`src/rtl/pc_seq_pkg.sv`:
```
// Shared definitions for the program-counter sequencer: parameter defaults,
// FSM state encoding and the redirect-source selector.
package pc_seq_pkg;

  localparam int PC_W_DEFAULT      = 12;
  localparam int RAS_DEPTH_DEFAULT = 4;

  typedef enum logic [1:0] {
    RUN,
    FLUSH,
    HALT
  } seq_state_t;

  typedef enum logic [2:0] {
    SRC_NONE,
    SRC_BR,
    SRC_RET,
    SRC_CALL,
    SRC_JMP
  } redir_src_t;

  // Fixed priority: EX-stage branch beats the ID-stage sources, and among those
  // ret > call > jmp. Losers are dropped entirely, including their stack effect.
  function automatic redir_src_t pick_source(input logic br, input logic rt,
                                             input logic cl, input logic jp);
    redir_src_t src;
    if (br)      src = SRC_BR;
    else if (rt) src = SRC_RET;
    else if (cl) src = SRC_CALL;
    else if (jp) src = SRC_JMP;
    else         src = SRC_NONE;
    return src;
  endfunction

endpackage

```
`src/rtl/pc_sequencer_ras.sv`:
```
// Return-address stack kept as a circular buffer: a push into a full stack
// silently overwrites the oldest entry, so recent call depth is preserved.
module ras_stack #(
  parameter int DEPTH = 4,
  parameter int W     = 12
) (
  input  logic         clk,
  input  logic         rst,
  input  logic         push,
  input  logic         pop,
  input  logic [W-1:0] push_data,
  output logic [W-1:0] top,
  output logic         empty,
  output logic         full
);

  localparam int PTR_W = (DEPTH > 1) ? $clog2(DEPTH) : 1;
  localparam int CNT_W = $clog2(DEPTH + 1);
  localparam logic [PTR_W-1:0] LAST_PTR = PTR_W'(DEPTH - 1);
  localparam logic [CNT_W-1:0] FULL_CNT = CNT_W'(DEPTH);

  logic [W-1:0]     r_mem [DEPTH];
  logic [PTR_W-1:0] r_wr_ptr;
  logic [CNT_W-1:0] r_count;
  logic [PTR_W-1:0] w_top_ptr;

  // Top of stack sits one slot behind the write pointer, wrapping at DEPTH.
  always_comb begin
    w_top_ptr = (r_wr_ptr == '0) ? LAST_PTR : r_wr_ptr - PTR_W'(1);
    top       = r_mem[w_top_ptr];
    empty     = (r_count == '0);
    full      = (r_count == FULL_CNT);
  end

  // Entry storage carries no reset; stale contents are unreachable once count is cleared.
  always_ff @(posedge clk) begin
    if (push) r_mem[r_wr_ptr] <= push_data;
  end

  // Pointer and occupancy tracking; a push when full keeps the count saturated.
  always_ff @(posedge clk) begin
    if (rst) begin
      r_wr_ptr <= '0;
      r_count  <= '0;
    end else if (push) begin
      r_wr_ptr <= (r_wr_ptr == LAST_PTR) ? '0 : r_wr_ptr + PTR_W'(1);
      if (!full) r_count <= r_count + CNT_W'(1);
    end else if (pop && !empty) begin
      r_wr_ptr <= w_top_ptr;
      r_count  <= r_count - CNT_W'(1);
    end
  end

endmodule

```
`src/rtl/pc_sequencer.sv`:
```
// Fetch program-counter sequencer: pc register, RUN/FLUSH/HALT control FSM,
// redirect target mux and return-address stack bookkeeping.
module pc_sequencer
  import pc_seq_pkg::*;
#(
  parameter int              PC_W      = PC_W_DEFAULT,
  parameter int              RAS_DEPTH = RAS_DEPTH_DEFAULT,
  parameter logic [PC_W-1:0] RESET_PC  = '0
) (
  input  logic            clk,
  input  logic            rst,
  input  logic            stall,
  input  logic            halt,
  input  logic            resume,
  input  logic            br_taken,
  input  logic [PC_W-1:0] br_target,
  input  logic            jmp,
  input  logic            call,
  input  logic            ret,
  input  logic [PC_W-1:0] id_target,
  output logic [PC_W-1:0] pc,
  output logic            fetch_valid,
  output logic            flush,
  output logic            ras_ovf,
  output logic            ras_unf
);

  seq_state_t      r_state, w_state_next;
  redir_src_t      w_src;
  logic [PC_W-1:0] r_pc, w_pc_next, w_pc_inc, w_target, w_ras_top;
  logic            w_push, w_pop, w_ras_empty, w_ras_full;
  logic            r_ovf, r_unf, w_unf_next;

  ras_stack #(
    .DEPTH(RAS_DEPTH),
    .W    (PC_W)
  ) u_ras (
    .clk      (clk),
    .rst      (rst),
    .push     (w_push),
    .pop      (w_pop),
    .push_data(w_pc_inc),
    .top      (w_ras_top),
    .empty    (w_ras_empty),
    .full     (w_ras_full)
  );

  // Select the highest-priority redirect and its target; an empty-stack ret falls back to RESET_PC.
  always_comb begin
    w_src    = pick_source(br_taken, ret, call, jmp);
    w_pc_inc = r_pc + PC_W'(1);
    case (w_src)
      SRC_BR:            w_target = br_target;
      SRC_RET:           w_target = w_ras_empty ? RESET_PC : w_ras_top;
      SRC_CALL, SRC_JMP: w_target = id_target;
      default:           w_target = r_pc;
    endcase
  end

  // Next-state, next-pc and stack control; redirects are only honoured in RUN.
  always_comb begin
    w_state_next = r_state;
    w_pc_next    = r_pc;
    w_push       = 1'b0;
    w_pop        = 1'b0;
    w_unf_next   = 1'b0;
    fetch_valid  = 1'b0;
    flush        = 1'b0;
    case (r_state)
      RUN: begin
        fetch_valid = 1'b1;
        if (w_src != SRC_NONE) begin
          w_pc_next    = w_target;
          w_state_next = FLUSH;
          w_push       = (w_src == SRC_CALL);
          w_pop        = (w_src == SRC_RET) && !w_ras_empty;
          w_unf_next   = (w_src == SRC_RET) && w_ras_empty;
        end else if (halt) begin
          w_state_next = HALT;
        end else if (!stall) begin
          w_pc_next = w_pc_inc;
        end
      end
      FLUSH: begin
        flush        = 1'b1;
        w_state_next = RUN;
      end
      HALT: begin
        if (resume) w_state_next = RUN;
      end
      default: w_state_next = RUN;
    endcase
  end

  // State, pc and status flags; overflow stays set until reset.
  always_ff @(posedge clk) begin
    if (rst) begin
      r_state <= RUN;
      r_pc    <= RESET_PC;
      r_ovf   <= 1'b0;
      r_unf   <= 1'b0;
    end else begin
      r_state <= w_state_next;
      r_pc    <= w_pc_next;
      r_unf   <= w_unf_next;
      if (w_push && w_ras_full) r_ovf <= 1'b1;
    end
  end

  assign pc      = r_pc;
  assign ras_ovf = r_ovf;
  assign ras_unf = r_unf;

endmodule

```
`config.mk`:
```
export PLATFORM = ihp-sg13g2
export DESIGN_NAME = pc_sequencer
export DESIGN_NICKNAME = d
export VERILOG_FILES = /design/src/rtl/pc_seq_pkg.sv /design/src/rtl/pc_sequencer_ras.sv /design/src/rtl/pc_sequencer.sv
export SDC_FILE = /design/constraint.sdc
export NUM_CORES = 1
export LEC_CHECK = 0
export ABC_AREA = 1
export BUFFER_PORTS_ARGS = -buffer_cell sg13g2_buf_2
export CORE_UTILIZATION = 50
export CTS_CLUSTER_SIZE = 4
export DETAILED_ROUTE_END_ITERATION = 8
export MAX_ROUTING_LAYER = Metal4
export PLACE_DENSITY = 0.72
export SYNTH_ARGS = -nofsm -noshare
export SYNTH_HDL_FRONTEND = slang
export SYNTH_HIERARCHICAL = 1
export SYNTH_SLANG_ARGS = --single-unit
```
`constraint.sdc`:
```
create_clock -name clk -period 1.6 [get_ports clk]
set_input_delay 0.08 -clock clk [delete_from_list [all_inputs] [get_ports clk]]
set_output_delay 0.08 -clock clk [all_outputs]
set_load 0.01 [all_outputs]
```
=== After elaboration in Yosys (flattened, before gate mapping) ===
Memory sizes are Yosys's and may differ from the RTL's.
Cells that the tools add are included.

* Mux-type cells: 28
* Equal/unequal tests: 14
* Add/subtract/negate cells: 5
* Bitwise logic cells: 2
* Reductions and logical operators: 15

{| class="wikitable"
|+ Operators with widths
! cell !! count
|-
| $mux 12 || 4
|-
| $pmux 12 s3 || 1
|-
| $mux 3 || 7
|-
| $mux 2 || 7
|-
| $add 12x1->12 const B || 1
|-
| $mux 1 || 8
|-
| $eq 3x2->1 const B || 2
|-
| $eq 3x3->1 const B || 2
|-
| $eq 2x2->1 const B || 2
|-
| $logic_and 1x1->1 || 4
|-
| $logic_not 2->1 || 2
|-
| $ne 2x1->1 const B || 2
|-
| $ne 2x2->1 const B || 2
|-
| $ne 4x1->1 const B || 1
|-
| $pmux 2 s2 || 1
|-
| $reduce_and 2->1 || 2
|-
| $reduce_and 4->1 || 1
|-
| $add 3x1->3 const B || 1
|-
| $eq 3x1->1 const B || 1
|-
| $logic_not 3->1 || 1
|-
| $ne 3x3->1 const B || 1
|-
| $reduce_bool 3->1 || 1
|-
| $reduce_or 3->1 || 1
|-
| $sub 3x1->3 const B || 1
|-
| other kinds (7) || 8
|}

* Output and inout bits: 16
* Register bits after elaboration: 21
* Memories: 1
* RAM bits: 48

{| class="wikitable"
|+ Memories
! memory !! words !! width !! read ports !! clocked after Yosys merged registers in !! write ports !! RTL line !! source
|-
| u_ras.r_mem || 4 || 12 || 1 || 0 || 1 || pc_sequencer_ras.sv:22 || <nowiki>logic [W-1:0] r_mem [DEPTH];</nowiki>
|}

=== Depth between registers and ports, before layout ===
Gate-level depths: netlist (run 1).

* Word-level depth: 11
* Depth in mapped cells: 10

=== Hierarchy ===
The synthesis (run 1) kept the hierarchy.

{| class="wikitable"
|+ Modules (own cells, without submodules)
! module !! cells each !! area an instance (um2) !! seq. area each (um2) !! times used
|-
| ras_stack || 261 || 4360.9 || 2596.4 || 1
|-
| pc_sequencer || 163 || 2080.9 || 783.8 || 1
|}

=== Least setup slack after synthesis (run 1) ===
OpenSTA, ideal clock, no wires.

* Kind: reg-to-reg
* From: register r_pc[0], in the netlist pc[0]
* To: memory u_ras.r_mem[0][11]
* Path buffers: 0
* Path slack: 0.316 ns
* Setup time: 0.128 ns
* Stages on the path, launching flop included: 9
* Data arrival time: 1.156 ns
* Period minus slack after synthesis: 1.284 ns
* Cells stage by stage: dfrbpq_1 nand2_2 nor3_2 nand4_1 nor3_2 nand4_1 nand2_1 inv_1 o21ai_1

* Longest elaborated chain between the ends: 1

{| class="wikitable"
|+ Ends and longest elaborated chain
! item !! RTL line !! source
|-
| start, declared || pc_sequencer.sv:30 || <nowiki>logic [PC_W-1:0] r_pc, w_pc_next, w_pc_inc, w_target, w_ras_top;</nowiki>
|-
| start signal, assigned || pc_sequencer.sv:104 || <nowiki>r_pc <= w_pc_next;</nowiki>
|-
| $add 12x1->12 || pc_sequencer.sv:51 || <nowiki>w_pc_inc = r_pc + PC_W'(1);</nowiki>
|-
| via w_pc_inc[11] || pc_sequencer.sv:30 ||
|-
| end, declared || pc_sequencer_ras.sv:22 ||
|}

The timed path passes the listed nets, and every way through them passes these cells.

=== Final worst setup path (run 1) ===
* From: input port ret
* To: register r_state[1]

* Longest elaborated chain between the ends: 5

{| class="wikitable"
|+ Ends and longest elaborated chain
! item !! RTL line !! source
|-
| start, declared || pc_sequencer.sv:19 || <nowiki>input logic ret,</nowiki>
|-
| $mux 3 * || pc_seq_pkg.sv:28 || <nowiki>else if (rt) src = SRC_RET;</nowiki>
|-
| $mux 3 * || pc_seq_pkg.sv:27 || <nowiki>if (br) src = SRC_BR;</nowiki>
|-
| $reduce_bool 3->1 * || pc_sequencer.sv:72 || <nowiki>if (w_src != SRC_NONE) begin</nowiki>
|-
| $mux 2 or $ne 3x3->1 (tied branches) || -- ||
|-
| $pmux 2 s2 or $reduce_and 2->1 (tied branches) || -- ||
|-
| end signal, assigned || pc_sequencer.sv:103 || <nowiki>r_state <= w_state_next;</nowiki>
|-
| end, declared || pc_sequencer.sv:28 || <nowiki>seq_state_t r_state, w_state_next;</nowiki>
|}

Every way passes the cells marked *; elsewhere a longest branch is shown, timed or not.
A chain may end at the register's enable or synchronous reset.

==> impl.org, run 1 <==
** Status
- The flow ran to the end, but the final reports show violations.
- The checks that failed: fanout limit.

** Place
- Count of input and output buffers :: 48
- Global placer's final weighted congestion :: 0.6279
- Total placed cells including tap cells :: roughly 550
- Half-perimeter wire length of the detailed placement result :: between 10000 and 15000 um

** CTS
- Clock tree from TritonCTS :: done
- Clk slew on worst S/H paths :: approximately 0.030 ns
- Longest Clk Path Bufs :: 2
- CTS root buf :: buf_4
- The H-tree was split into 4 levels.
- Later-pin clock latency in the skew report :: ~0.33 ns
- Sink count of the clock tree :: 69
- In this run, CTS created clock tree buffers numbering 17.

** Timing
- For this run, the top clock speed supported by timing is 0.6875 GHz.
- The max-slew violation count was 0.
- Max Clock Skew :: between 0.003 and 0.004 ns
- The number of endpoints with negative hold slack in the final report came to 0.
- Setup-failing EPs final :: 0
- Final period util :: 90.91%
- After routing, the total negative slack on setup checks comes to 0 ns.
- The worst path needs 1.454 ns of the cycle, external delays included.
- Slew at the pin closest to its max-slew limit :: 0.2840 ns
- In this run the tightest slew margin relative to its limit is 88.67%.
- Setup repair after global routing left no endpoint under its margin.
- Max-fanout violation count :: 1

** Floorplan
- 49 I/O pins were placed.
- For this configuration, the core starts out at a cell density of 52.11%.
- Number of standard-cell rows in the floorplan :: 29
- The die is 148.5 um tall.
- DIE WIDTH :: 148.5 um
- The region available for standard cell placement spans 12370 um2.
- The die covers approximately 22000 um2.
- Tap insertion was completed with 0 tapcells.

** Synthesis
- Synthesis produced a netlist whose cell count is 424.
- Warnings from Yosys :: 4
- Portion of synthesized cell area occupied by the leading cell type :: 52.47%
- In this run the cell area of the synthesized design comes to 6443 um2.
- Distinct cell type count of the synthesized netlist :: 26
- Register bit total from synthesis :: around 70
- Largest cells by area after synthesis :: dfrbpq_1 52%, nand2_1 11%, o21ai_1 11%, a22oi_1 5.1%, inv_1 3.2%
- Each instance of the synthesized netlist takes up on average roughly 15 um2.
- Sequential cell area fraction in the yosys report :: 52.47%
- Largest area contributor in the synthesized netlist :: dfrbpq_1

** Critical path
- STA classifies the critical path endpoint as a flop.
- Setup slack on the worst reg-to-reg path comes out at ~0.18 ns.
- Measured in cells, the most critical reg-to-reg path has a length of 8.
- Endpoint of the most critical setup path :: r_state[1]
- Largest stage delay on the critical path :: 0.39 ns
- Data arrival time of the critical path :: between 1.5 and 2 ns
- In this run the number of cells on the critical path is 11.
- Together, buffers and inverters on the worst path number 6.
- The endpoint identified for the worst register-to-register timing path is u_ras/r_mem[3][10].
- In this design, the largest share of critical-path delay is due to buffers and inverters.
- Along the worst path, the maximum fanout reaches 8.
- Startpoint of the most critical register-to-register path :: pc[0]
- Cell Chain, Critical Path :: dlygate4sd3_1 > buf_2 > nor2_1 > inv_1 > nor2_2 > inv_2 > buf_2 > nor2_1 > a21oi_1 > dlygate4sd3_1 > nor2_1
- The cell that appears most often on the critical path is nor2_1.
- Cell with the largest stage delay on the worst path :: dlygate4sd3_1
- Worst Setup Path Type :: in -> reg
- The critical path starts at ret.
- Type of element launching the critical path :: input pin
- Worst path required time :: between 1.5 and 2 ns

** Power and ir drop
- In this run the static leakage power is 311.3 nW.
- Power density over the cells :: 542.8 nW/um2
- Peak VDD IR :: 39.20 mV

** Layout
- The repair_antennas step left the layout with diodes totalling 0.
- Leaving out fill and tap cells, the most frequent cell in the layout is nand2_1.
- Cell Count, Final, Fillers Out :: around 590
- Filler instances :: around 670
- Post-layout util :: between 60% and 70%
- The post-route netlist has 14.29% of its cells at a drive strength greater than 1.
- Area taken by flip-flops and latches :: 3380 um2
- NumNets Final :: 612
- Relative area change from synthesis to final layout :: 23.88%
- Commonest non-fill, non-tap cells in the layout :: 97 x nand2_1, 76 x o21ai_1, 69 x dfrbpq_1, 69 x tiehi, 50 x buf_2
- Area occupied by multi-input gates :: 2658 um2

** Route
- Total Metal3 wirelength after detailed routing :: 5534 um
- For this run, design rule violations remaining after detail routing come to 0.
- In this run the remaining antenna-violating nets after routing total 0.
- Vias per cell :: approximately 5.6
- After the first detailed-routing iteration, the DRC count stood at about 240.
- Metal4 WL post-DR :: 656 um
- Final WL :: 13440 um
- Average routed wire per standard cell :: 22.85 um
- Via Count :: around 3300
- Detailed-routing wirelength on Metal2 :: 7245 um
- Before antenna repair, the detailed router went through 5 iterations.

** Global routing
- Overall Global Routing Usage :: approximately an eighth
- Via count of the first global-routing pass :: 3325
- Entering global routing, the biggest net connects 17 pins.
- The initial antenna violation count is 0.
- The first global-routing pass estimated about 21000 um of wire.
- Remaining global-route overflow :: 0

** Min path
- In this run the worst hold path is classified as in -> reg.

** Job
- Max-capacitance violation count :: 0
tightest hold or removal path, stage by stage:
cell and delay (ns):
buf_2 0.06, nand2_1 0.04, a21oi_1 0.07, nand2_1 0.04
a21oi_1 0.05
cells in the mapped netlist:
cell type	n
nand4_1	2
inv_1	38
or2_1	1
and3_1	1
xnor2_1	9
nor2_1	20
a22oi_1	30
o21ai_1	76
nand2_2	7
buf_1	8
inv_2	1
nand2_1	97
nor2b_1	5
dfrbpq_1	69
nor2b_2	2
buf_4	5
a221oi_1	3
tiehi	2
a21oi_1	18
nor3_1	2
xor2_1	3
nor3_2	2
nand3_1	14
nor4_1	1
buf_2	5
nor2_2	3
sequential cells by signal (all words and copies together), names as in the netlist:
| register | cells |
|---|---|
| u_ras/r_count | 3 |
| r_state | 2 |
| u_ras/r_mem | 48 |
| u_ras/r_wr_ptr | 2 |
| pc | 12 |
| ras_unf | 1 |
| ras_ovf | 1 |
power breakdown:
group	switching (mW)	total (mW)	internal [mW]
clock network	0.495	1.27	0.774
logic	0.248	0.399	0.151
registers	0.0827	2.66	2.58
total	0.826	4.33	3.51
layer usage:
| layer | global-route usage [%] | part of all wire (%) | vias to the layer above |
|---|---|---|---|
| Metal2 | 22.77 | 54 | 1466 |
| Metal1 | - | - | 1730 |
| Metal4 | 0.1464 | 4.9 | 0 |
| Metal3 | 13.04 | 41 | 113 |
| Metal5 | - | 0 | - |
worst min-delay path by stage:
stage	cells after the start	start	to	slack [ns]
after floorplan	1	rst	u_ras/r_wr_ptr[0]	0.14
after global placement	2	rst	u_ras/r_wr_ptr[0]	0.22
after detailed placement	2	rst	u_ras/r_wr_ptr[0]	0.22
after CTS	5	br_target[11]	pc[11]	0.02
after global routing	5	br_target[11]	pc[11]	0.05
final	5	br_target[11]	pc[11]	0.03
timing repair:
action,4_1_cts,5_1_grt
endpoints found under the hold margin,4,0
gates resized for setup,0,1
hold buffers,4,0
endpoints found under the setup margin,0,1
setup buffers,0,5
area by class of cell:
cell class                 instances  share of cell area (%)
clock buffer                      17                   4.910
clock inverter                    11                  0.7502
inverter                          39                   2.705
multi-input combinational        296                   33.30
sequential                        69                   42.35
tie                               69                   6.274
timing repair buffer              87                   9.707
cells by family after synthesis:
family	Yosys count	share of synthesized area, %
AO/OA/AOI/OAI	127	18.97
XOR/XNOR	12	2.704
buffers and inverters	57	6.056
flip-flops	69	52.47
other	2	0.2253
AND/OR/NAND/NOR	157	19.58
per-stage QoR:
step                power [mW]  hold WS (ns)  cell area (um2)  setup slack (ns)
global route             4.507       0.05332             7982           0.04773
global placement         3.061        0.2206             7426            0.3190
CTS                      4.353       0.01998             7943           0.06227
detailed placement       3.074        0.2203             7426            0.2110
finish                   4.332       0.03479             7982            0.1455
floorplan                2.914        0.1359             6929            0.3160
No activity file was read; power rests on OpenSTA's default activity.
==> inputs of run 2 (changes only) <==
REMOVE_ABC_BUFFERS = 1   (was not set)
TNS_END_PERCENT = 50   (was not set)
==> run 2 against run 1 <==
  * The run still ends with fanout limit unresolved
  * Wire length is 0.25% higher
  * Cell count is 0.51% lower
  * Clock skew grew 0.00094 ns
  * Critical path depth down 2
  * Largest power group unchanged
==> impl.org, run 2 (synthesis results as in run 1) <==
** Status
- The run finished, with violations left.
- The final reports fail on fanout limit.

** Timing
- Smallest hold slack :: 0.03854 ns
- Final period util :: roughly 93%
- Number of pins exceeding their max-slew limit in the final report :: 0
- Static timing analysis puts the maximum clock frequency at 0.6706 GHz.
- Max Clock Skew :: 0.004130 ns
- Final critical delay including setup and external delays :: 1.491 ns
- Max-fanout violation count :: 1
- The worst pin sits at a relative slew slack of 88.08%.
- Setup violations remaining at the end of the flow were counted as 0.
- Setup TNS :: 0 ns
- Final Hold Viols :: 0
- Slew at the pin closest to its max-slew limit :: 0.2990 ns

** CTS
- Longest Clk Path Bufs :: 2
- Clk slew on worst S/H paths :: 0.03 ns
- The clock drives 69 sinks.
- CTS placed an instance of buf_4 at the clock tree root.
- Count of H-tree levels built during CTS :: 4
- For the worst-skew pair, the clock arrives at the later sink with an insertion delay of 0.34 ns.
- Clock tree from TritonCTS :: done
- Buffers inserted during clock tree synthesis total 17.

** Place
- Detailed placement finished with a half-perimeter wire length of 10590 um.
- At the end of routability-driven placement, the weighted congestion stood at 0.6373.
- Count of input and output buffers :: 48

** Power and ir drop
- Leak Pwr :: between 300 and 400 nW
- The worst-case IR drop observed on VDD is 10.07 mV.
- In this run the power density over the cells is 544.0 nW/um2.

** Layout
- Relative area change from synthesis to final layout :: 23.40%
- Commonest non-fill, non-tap cells in the layout :: 97 x nand2_1, 76 x o21ai_1, 69 x dfrbpq_1, 69 x tiehi
- Of the cells placed in the final design, the portion with a size suffix greater than 1 is between 10% and 20%.
- The register with the most flip-flops in the layout has 48 of them.
- N_diodes :: 0
- NumNets Final :: 609
- Most frequent standard cell in the layout excluding fill and tap cells :: nand2_1
- u_ras/r_mem holds more flip-flops than any other register.

** Route
- Dividing the detail-routed wire length by the instance count gives 23.02 um.
- After the first detailed-routing iteration, the DRC count stood at 188.
- Final WL :: 13470 um
- Across all layers, the routed design uses 3304 vias.
- Vias per cell :: 5.648
- The count of nets left with antenna violations once routing finished came out at 0.
- Remaining DRCs :: 0
- Iteration count of the initial detailed-routing pass :: 4

** Floorplan
- For this configuration, the core starts out at a cell density of 52.11%.
- Row generation in the floorplan step produced 29 rows.
- Number of tap cells added at floorplan :: 0
- # IOs :: 49
- After floorplanning, the core was sized to cover 12370 um2.
- Measured along the y axis, the die boundary spans 148.5 um.
- In this run the horizontal extent of the chip is 148.5 um.
- The floorplan step defined a die boundary enclosing 22060 um2.

** Global routing
- Remaining global-route overflow :: 0
- Metal3 capacity usage during global routing :: between 10 and 15%
- Overall Global Routing Usage :: between 10% and 20%
- Entering global routing, the biggest net connects 17 pins.
- Antenna violations before repair :: 0
- Metal4 Track Usage GR :: 0%
- Most crowded layer after global routing :: Metal2
- The number of global-route vias before repair came to around 3400.
- For this run, global-route usage on Metal2 was measured as 22.04%.
- First-pass GRT wire length :: between 20000 and 25000 um

** Critical path
- The worst setup path is launched from a flop.
- Worst Setup Path Type :: reg -> reg
- Startpoint of the most critical register-to-register path :: pc[1]
- Across all register-to-register paths, the minimum setup slack is 0.11 ns.
- Worst path required time :: approximately 1.8 ns
- Depth of the worst register-to-register path :: 9
- The worst register-to-register path ends at u_ras/r_mem[3][9].
- Critical Path Fanout Max :: 4
- At the worst endpoint, the arrival time is about 1.7 ns.
- Setup crit end kind :: flop

** Min path
- Endpoint of the worst hold-timing path :: ras_unf
- Hold path startpoint :: br_taken
- Worst hold path class :: in -> reg
- Along the worst hold path, the cell count comes to 4.

** Job
- The tool flagged a number of max-cap violations equal to 0.
-- run 2: cell count changes in the layout (fill, tap and decap cells not counted), sizes merged --
cell	change
buf	-3
-- run 2: layer usage --
metal / routed length [um] / part of all wire (%) / vias to the layer above
Metal1: - / - / 1722
Metal2: 7368 / 55 / 1502
Metal3: 5791 / 43 / 80
Metal4: 307 / 2.3 / 0
Metal5: 0 / 0 / -
-- run 2: worst max path at each step --
stage	from	to	slack [ns]	cells after the start
3_3_place_gp	pc[1]	u_ras/r_mem[3][11]	0.22	8
3_5_place_dp	pc[1]	u_ras/r_mem[3][10]	0.13	8
4_1_cts	ret	r_state[1]	0.05	10
6_report	pc[1]	u_ras/r_mem[3][9]	0.11	9
2_1_floorplan	pc[0]	u_ras/r_mem[1][11]	0.31	8
5_1_grt	pc[1]	u_ras/r_mem[3][9]	-0.02	9
-- run 2: cell type report --
cell class                 count  area [um2]
clock buffer                  17       391.9
tie                           69       500.8
clock inverter                11       59.88
sequential                    69        3380
fill                         653        4414
timing repair buffer          84       742.1
multi-input combinational    296        2662
inverter                      39       214.1
-- run 2: where the power goes --
part           switching (mW)  internal [mW]
Sequential             0.0798           2.58
Combinational           0.253          0.149
Clock                   0.489          0.774
Total                   0.821           3.50
-- run 2: worst max-delay path, stage by stage, from the launching register on --
cell and delay [ns]:
dfrbpq_1 0.24, nand2_2 0.10, nor3_2 0.12, nand4_1 0.23, nor3_2 0.22, buf_1 0.12
xnor2_1 0.07, inv_1 0.06, inv_1 0.09, o21ai_1 0.12
-- run 2: per-stage QoR --
step / setup WS, ns / instance area [um2] / util, % / instances / power [mW]
2_1_floorplan: 0.3066 / 6753 / - / 473 / 2.904
3_3_place_gp: 0.2238 / 7394 / 59.79 / 548 / 3.058
3_5_place_dp: 0.1348 / 7394 / 59.79 / 548 / 3.074
4_1_cts: 0.04612 / 7911 / 63.98 / 580 / 4.341
5_1_grt: -0.02114 / 7951 / 64.30 / 585 / 4.499
6_report: 0.1088 / 7951 / 64.30 / 585 / 4.325
-- run 2: timing repair --
action | 4_1_cts | 5_1_grt
endpoints found under the hold margin | 6 | 0
setup buffers | 0 | 5
resized for setup | 0 | 1
hold buffers | 4 | 0
endpoints found under the setup margin | 0 | 9
